$ cat src/rtl/pe_array_out_axis_pkg.sv
// pe_array_out_axis_pkg: shared defaults and sizing helper for the PE-array output stage
package pe_array_out_axis_pkg;
  localparam int DATA_WIDTH = 16;
  localparam int FIFO_DEPTH = 64;
  localparam int FRAME_LEN = 512;
  localparam int CNT_W = 16;
  function automatic int clog2_min1(input int n);
    return n > 1 ? $clog2(n) : 1;
  endfunction
endpackage

$ cat src/rtl/pe_array_out_axis_if.sv
// pe_array_out_axis_if: AXI-Stream style word channel toward the DMA/host
interface pe_array_out_axis_if
  import pe_array_out_axis_pkg::*;
#(
  parameter int DW = DATA_WIDTH * 2
) ();
  logic          tvalid;
  logic          tready;
  logic          tlast;
  logic [DW-1:0] tdata;
  modport master(output tvalid, tdata, tlast, input tready);
  modport slave(input tvalid, tdata, tlast, output tready);
endinterface

$ cat src/rtl/pe_array_out_axis_sync_fifo_fwft.sv
// sync_fifo_fwft: first-word fall-through FIFO with extra-MSB pointers and occupancy level
module sync_fifo_fwft
  import pe_array_out_axis_pkg::*;
#(
  parameter int W = 33,
  parameter int DEPTH = 64,
  localparam int AW = $clog2(DEPTH)
) (
  input  logic         clk,
  input  logic         rst,
  input  logic         wr_en,
  input  logic [W-1:0] wr_data,
  input  logic         rd_en,
  output logic [W-1:0] rd_data,
  output logic         full,
  output logic         empty,
  output logic [AW:0]  level
);
  logic [W-1:0] mem [DEPTH];
  logic [AW:0] wr_ptr, rd_ptr;
  logic wr, rd;
  assign empty = wr_ptr == rd_ptr;
  assign full = (wr_ptr[AW] != rd_ptr[AW]) && (wr_ptr[AW-1:0] == rd_ptr[AW-1:0]);
  assign level = wr_ptr - rd_ptr;
  assign rd = rd_en & ~empty;
  assign wr = wr_en & (~full | rd);
  // head word is visible combinationally; zeroed while empty so idle output is clean
  assign rd_data = empty ? '0 : mem[rd_ptr[AW-1:0]];
  always_ff @(posedge clk) begin
    if (rst) begin
      wr_ptr <= '0;
      rd_ptr <= '0;
    end else begin
      if (wr) wr_ptr <= wr_ptr + (AW+1)'(1);
      if (rd) rd_ptr <= rd_ptr + (AW+1)'(1);
    end
  end
  always_ff @(posedge clk) begin
    if (wr) mem[wr_ptr[AW-1:0]] <= wr_data;
  end
endmodule

$ cat src/rtl/pe_array_out_axis.sv
// pe_array_out_axis: buffers the PE-array result stream and re-emits it as AXIS with frame TLAST
module pe_array_out_axis
  import pe_array_out_axis_pkg::*;
#(
  parameter int DATA_WIDTH = pe_array_out_axis_pkg::DATA_WIDTH,
  parameter int FIFO_DEPTH = pe_array_out_axis_pkg::FIFO_DEPTH,
  parameter int FRAME_LEN = pe_array_out_axis_pkg::FRAME_LEN,
  parameter int CNT_W = pe_array_out_axis_pkg::CNT_W
) (
  input  logic                          clk,
  input  logic                          rst,
  input  logic                          din_v,
  input  logic [DATA_WIDTH*2-1:0]       din,
  input  logic                          clr_ovf,
  pe_array_out_axis_if.master           m,
  output logic [$clog2(FIFO_DEPTH):0]   level,
  output logic                          ovf,
  output logic [CNT_W-1:0]              frame_cnt
);
  localparam int DW = DATA_WIDTH * 2;
  localparam int BW = clog2_min1(FRAME_LEN);
  logic [BW-1:0] beat;
  logic [DW:0] rd_word;
  logic full, empty, pop, push, drop, tag_last;
  assign pop = m.tvalid & m.tready;
  assign push = din_v & (~full | pop);
  assign drop = din_v & full & ~pop;
  assign tag_last = beat == BW'(FRAME_LEN - 1);
  assign m.tvalid = ~empty;
  assign m.tlast = rd_word[DW];
  assign m.tdata = rd_word[DW-1:0];
  sync_fifo_fwft #(.W(DW + 1), .DEPTH(FIFO_DEPTH)) u_fifo (
    .clk(clk),
    .rst(rst),
    .wr_en(push),
    .wr_data({tag_last, din}),
    .rd_en(pop),
    .rd_data(rd_word),
    .full(full),
    .empty(empty),
    .level(level)
  );
  // beat counts dropped words too, keeping TLAST aligned with the array's frames
  always_ff @(posedge clk) begin
    if (rst) begin
      beat <= '0;
      ovf <= 1'b0;
      frame_cnt <= '0;
    end else begin
      if (din_v) beat <= tag_last ? '0 : beat + BW'(1);
      ovf <= drop | (ovf & ~clr_ovf);
      frame_cnt <= frame_cnt + CNT_W'(pop & m.tlast);
    end
  end
endmodule

$ cat src/flat_wrapper.sv
// flat-port wrapper written by rule: the top's interface ports become plain ports
module pe_array_out_axis_flat import pe_array_out_axis_pkg::*;
#(
  parameter int DATA_WIDTH = pe_array_out_axis_pkg::DATA_WIDTH,
  parameter int FIFO_DEPTH = pe_array_out_axis_pkg::FIFO_DEPTH,
  parameter int FRAME_LEN = pe_array_out_axis_pkg::FRAME_LEN,
  parameter int CNT_W = pe_array_out_axis_pkg::CNT_W
)
  (clk, rst, din_v, din, clr_ovf, level, ovf, frame_cnt, m_tvalid, m_tdata, m_tlast, m_tready);
  pe_array_out_axis_if #(.DW(32)) m_i ();
  input  logic clk;
  input  logic rst;
  input  logic din_v;
  input  logic [DATA_WIDTH*2-1:0] din;
  input  logic clr_ovf;
  output logic [$clog2(FIFO_DEPTH):0] level;
  output logic ovf;
  output logic [CNT_W-1:0] frame_cnt;
  output wire logic [$bits(m_i.tvalid)-1:0] m_tvalid;
  output wire logic [$bits(m_i.tdata)-1:0] m_tdata;
  output wire logic [$bits(m_i.tlast)-1:0] m_tlast;
  input wire logic [$bits(m_i.tready)-1:0] m_tready;
  assign m_tvalid = m_i.tvalid;
  assign m_tdata = m_i.tdata;
  assign m_tlast = m_i.tlast;
  assign m_i.tready = m_tready;
  pe_array_out_axis #(.DATA_WIDTH(DATA_WIDTH), .FIFO_DEPTH(FIFO_DEPTH), .FRAME_LEN(FRAME_LEN), .CNT_W(CNT_W)) u_core (.clk(clk), .rst(rst), .din_v(din_v), .din(din), .clr_ovf(clr_ovf), .m(m_i), .level(level), .ovf(ovf), .frame_cnt(frame_cnt));
endmodule
$ cat config.mk
export PLATFORM = asap7
export DESIGN_NAME = pe_array_out_axis_flat
export DESIGN_NICKNAME = d
export VERILOG_FILES = /design/src/rtl/pe_array_out_axis_pkg.sv /design/src/rtl/pe_array_out_axis_if.sv /design/src/rtl/pe_array_out_axis_sync_fifo_fwft.sv /design/src/rtl/pe_array_out_axis.sv /design/src/flat_wrapper.sv
export SDC_FILE = /design/constraint.sdc
export NUM_CORES = 2
export LEC_CHECK = 0
export BUFFER_PORTS_ARGS = -buffer_cell BUFx2_ASAP7_75t_R
export CAP_MARGIN = 20
export CORE_ASPECT_RATIO = 1.5
export CORE_UTILIZATION = 35
export CORNER = WC
export CTS_CLUSTER_DIAMETER = 8
export DETAILED_ROUTE_END_ITERATION = 10
export GPL_TIMING_DRIVEN = 0
export SYNTH_ARGS = -nofsm -noshare
export SYNTH_HDL_FRONTEND = slang
export SYNTH_SLANG_ARGS = --single-unit
$ cat constraint.sdc
# times in ps, capacitances in fF
create_clock -name clk -period 890 [get_ports clk]
set_input_delay 133.5 -clock clk [delete_from_list [all_inputs] [get_ports clk]]
set_output_delay 133.5 -clock clk [all_outputs]
set_load 3 [all_outputs]
Word-level counts from Yosys, hierarchy flattened

Memory sizes are Yosys's and may differ from the RTL's. A register that Yosys moved wholly into a read port is not among the register bits.
Index checks and enable logic that the tools add are counted.

Reduce and logical (&&, ||, !) cells: 1
Multiplexer cells: 6
Equality and inequality tests: 4
Bitwise gates (word level): 15
Add/sub/neg operators: 5

Operators with widths:

| cell                                                          | number |
|---|---|
| 33-bit two-way mux                                            | 1 |
| 16-bit adder                                                  | 1 |
| 7-bit by 1-bit adder with 7-bit output, second input constant | 2 |
| 6-bit two-way mux                                             | 2 |
| 9-bit by 1-bit adder with 9-bit output, second input constant | 1 |
| 9-bit equality test, second input constant                    | 1 |
| 9-bit two-way mux                                             | 1 |
| 1-bit bitwise AND                                             | 8 |
| 7-bit equality test                                           | 1 |
| 7-bit subtractor                                              | 1 |
| 6-bit equality test                                           | 1 |
| 1-bit NOT                                                     | 4 |
| 1-bit bitwise OR                                              | 3 |
| 1-bit two-way mux                                             | 2 |
| 1-bit logical AND                                             | 1 |
| 1-bit != test                                                 | 1 |

Memory bits (writable): 2,112
Memories kept: 1
Bits in registers: 40
Logic and storage cells: 37
Output and inout port bits: 58

Memory list:

| memory            | words | width | rd ports | clocked after memory_dff | write ports | line                                   | source |
|---|---|---|---|---|---|---|---|
| u_core.u_fifo.mem | 64    | 33    | 1        | 1                        | 1           | pe_array_out_axis_sync_fifo_fwft.sv:19 | `logic [W-1:0] mem [DEPTH];` |

Depth between registers and ports, before layout

Word-level depth: 8
Gate-level depth with buffers: 12
Mapped depth without buffers: 10

Cells and area by module

From an unflattened synthesis, not the netlist that was laid out.

Cell total of the unflattened synthesis: 11,358
Area, all modules: 1,463.847 µm²

By module, submodules not included:

| module            | area an instance (µm²) | cells an instance | times used |
|---|---|---|---|
| sync_fifo_fwft    | 1,446.467              | 11,224            | 1 |
| pe_array_out_axis | 17.379                 | 134               | 1 |

Least setup slack after synthesis

Ideal clock, no wire load.

Path type: register -> output
From: register with a tool-made name
To: output port m_tdata[2]
Data required time: 756.5 ps
Cell stages (with the launch flop): 12
Arrival: 515.8 ps
Slack: 240.7 ps
Path through: DFFHQNx1 BUFx12f BUFx12f BUFx6f BUFx3 OA211x2 OR3x1 AO21x1 OA211x2 AO21x1 OA211x2 BUFx3

RTL lines:

| what          | line               | source |
|---|---|---|
| end, declared | flat_wrapper.sv:20 | `output wire logic [$bits(m_i.tdata)-1:0] m_tdata;` |

==> metrics.yaml <==
clock_tree:
  clkTransAtPathRegs_ps: 23
  htree_levels: 3
  tritoncts: "built"
  max-clock-path-buffers: 3
  cts_buffers: 119
  clkSinkCount: 2158
  root_buffer: "BUFx16f"
  clk_latency_ps: 174
worst_setup_path:
  cpMostUsedCell: "BUFx2"
  reg2reg_to: "u_core.frame_cnt[10]"
  r2r_slack_ps: 142
  path_class: "reg2out"
  critPathCaptureType: "output pin"
  crit_arrival_ps: 907
  crit_chain: "BUFx2 > INVx2 > BUFx2 > BUFx2 > OA211x2 > OR3x1 > OA211x2 > BUFx3 > BUFx2"
  cp_max_fo: 10
  max_stage_delay_ps: 103
  crit_required_ps: 757
  reg2reg_depth: 13
  cp-start-kind: "flip-flop"
  slowest_stage: "INVx2"
sta:
  post-route-period-util_pct: 117
  worst_pin_slew_ps: 352
  final_hold_viol_count: 0
  max_freq_mhz: 962
  slew_viol_final: 32
  setup_ws_ps: -150
  rsz0062_at_grt: "true"
  holdWs_ps: 34.6
  skew_ps: 22.5
  relSlewSlack_pct: -9.88
  tns_ps: -4250
  setup_viol: 33
  min_period_ps: 1040
cells_and_area:
  nets: 11800
  antenna_cells: 0
  multi_input_area_um2: 737
  syn_to_final_growth_pct: 8.63
  drive_gt1_share_pct: 26.8
  register_area_um2: 629
  n_fill_cell: 20200
  final_cell_area_um2: 1600
place:
  io_buffers: 61
  dpl_cell_area_um2: 1510
  place_congestion: 0.764
  hpwl_mm: 53.8
hold_path:
  whs_path_depth: 3
  hold_path_class: "in2reg"
  hold_end: "u_core.beat[8]"
  hp-start: "din_v"
global_routing:
  grt_overflow: 0
  track_usage_pct: 18.4
  grt_max_degree: 27
  grt_pass1_wl_mm: 88.6
  grt_pass1_vias: 94300
power_and_ir_drop:
  power_w: 0.00623
  power_leakage_nw: 21100
  ir_drop_mv: 2.66
  powerDensity_nw_per_um2: 3890
yosys:
  syn_area_per_cell_um2: 0.128
  synth.ff_latch_count: 2158
  netlist_area_um2: 1480
  synth_top_area_share_pct: 42.7
  ys.flop_type: "DFFHQNx1"
  synth_cell_type_count: 45
  synthTopCellsByCount: "3200 x AO21x1, 2158 x DFFHQNx1, 2128 x NOR2x1, 986 x AND2x2, 927 x BUFx2"
  ys_seq_area_share_pct: 42.7
  yosysWarnings: 1
  synthTopCellsByArea: "DFFHQNx1 43%, AO21x1 19%, NOR2x1 13%"
  syn_nets: 11600
  syn_inst: 11600
  synth_top_area_cell: "DFFHQNx1"
  async_flop_share_pct: 0
  yosysMostFrequentCell: "AO21x1"
die:
  core_area_um2: 4210
  rows: 294
  die_x_um: 55.0
  die_area_um2: 4480
  initial_core_util_pct: 35.1
  dieHeight_um: 81.5
  ioPinCount: 95
run:
  cap_violations: 0
detailed_routing:
  drtIter0Drc: 3189
  wl_per_cell_um: 5.65
  routed_wl_mm: 72.2
  antenna_left: 0
  vias: 122000
  drc: 0
  drtPass1Iterations: 6
  routed_via_density: 9.55
status:
  status: "finished with violations"
  violations: "max-slew violations, negative setup slack"
==> logic make-up (layout without fill, tap and decap cells) <==
kind of cell	Yosys count	count (layout)	synth area share, %
AO/OA/AOI/OAI	4119	4119	26.8
XOR/XNOR	22	22	0.243
adder cells (fa/ha/maj)	6	6	0.0731
buffers and inverters	1465	1784	7.42
flip-flops	2158	2158	42.7
AND/OR/NAND/NOR	3795	3795	22.8
==> layout make-up <==
| type | instances | area share [%] |
|---|---|---|
| plain buffers | 1200 | 7.16 |
| clock buffers | 159 | 3.88 |
| clock inverters | 61 | 0.781 |
| inverters | 264 | 0.730 |
| multi-input cells | 7942 | 46.0 |
| flip-flops and latches | 2158 | 39.3 |
| well taps | 884 | 1.61 |
| repair buffers | 100 | 0.537 |
==> cells in the final DEF (no fill, tap or decap), drive strengths merged, types with 2 or more instances in the layout <==
master | netlist | final
XOR2 | 10 | 10
OAI21 | 63 | 63
BUF | 1201 | 1459
NOR3 | 10 | 10
MAJ | 2 | 2
OR5 | 6 | 6
OA211 | 391 | 391
DFFHQN | 2158 | 2158
AO33 | 4 | 4
AO221 | 104 | 104
AND2 | 987 | 987
OR2 | 105 | 105
FA | 4 | 4
OA21 | 41 | 41
NAND3 | 2 | 2
OR3 | 117 | 117
AO31 | 2 | 2
NAND2 | 351 | 351
XNOR2 | 12 | 12
CKINVDC | 0 | 28
NOR2 | 2165 | 2165
AOI21 | 159 | 159
AOI211 | 10 | 10
OR4 | 13 | 13
AND5 | 4 | 4
AND4 | 8 | 8
AO21 | 3200 | 3200
OAI22 | 127 | 127
OA31 | 14 | 14
AND3 | 27 | 27
INV | 264 | 297
==> worst max-delay path by stage <==
stage | start | endpoint | slack, ps
after floorplan | flip-flop | m_tdata[2] | 241
after detailed placement | flip-flop | m_tdata[12] | -117
after global placement | flip-flop | m_tdata[12] | -122
final | flip-flop | m_tdata[9] | -150
after CTS | flip-flop | m_tdata[21] | -142
after global routing | flip-flop | m_tdata[9] | -138
==> critical path, delay by kind of cell, from the launching register on <==
kind                   cells  cell delay, ps
AO/OA/AOI/OAI              2             150
AND/OR/NAND/NOR            1              56
buffers and inverters      6             430
flip-flops                 1              77
==> metrics by stage <==
stage | util (%) | instances | setup slack, ps
detailed placement | 35.8 | 12500 | -117
global route | 38.1 | 12800 | -138
finish | 38.1 | 12800 | -150
global placement | 35.8 | 12500 | -122
CTS | 38.0 | 12700 | -142
floorplan | - | 11600 | 241
==> report_power, final <==
| part | internal [W] | switching (W) |
|---|---|---|
| Clock | 0.00129 | 0.000918 |
| Sequential | 0.00246 | 0.000126 |
| Combinational | 0.000616 | 0.000806 |
| Total | 0.00436 | 0.00185 |
==> routing by layer <==
| layer | routed length, um | GRT usage (%) | vias to the layer above |
|---|---|---|---|
| M3 | 33900 | 37.3 | 11700 |
| M6 | 196 | 0.135 | 12 |
| M4 | 9730 | 7.62 | 2474 |
| M7 | 52 | 0 | - |
| M2 | 19100 | 31.3 | 68700 |
| M5 | 9240 | 14.3 | 137 |
| M1 | - | - | 38900 |
==> flip-flops by register name, summed over array words and instances (netlist names), named ones only <==
signal / cells
u_core.frame_cnt: 16
u_core.ovf: 1
u_core.u_fifo.wr_ptr: 7
u_core.u_fifo.rd_ptr: 7
u_core.u_fifo.mem: 2112
u_core.beat: 9
==> what timing repair did <==
action / 4_1_cts / 5_1_grt
gates cloned: 1 / 2
hold endpoints to repair: 4 / 0
hold buffers: 4 / 0
setup buffers: 13 / 19
resized for setup: 711 / 117
pin swaps: 19 / 23
setup endpoints to repair: 35 / 35
Power figures use the tool's default switching activity.
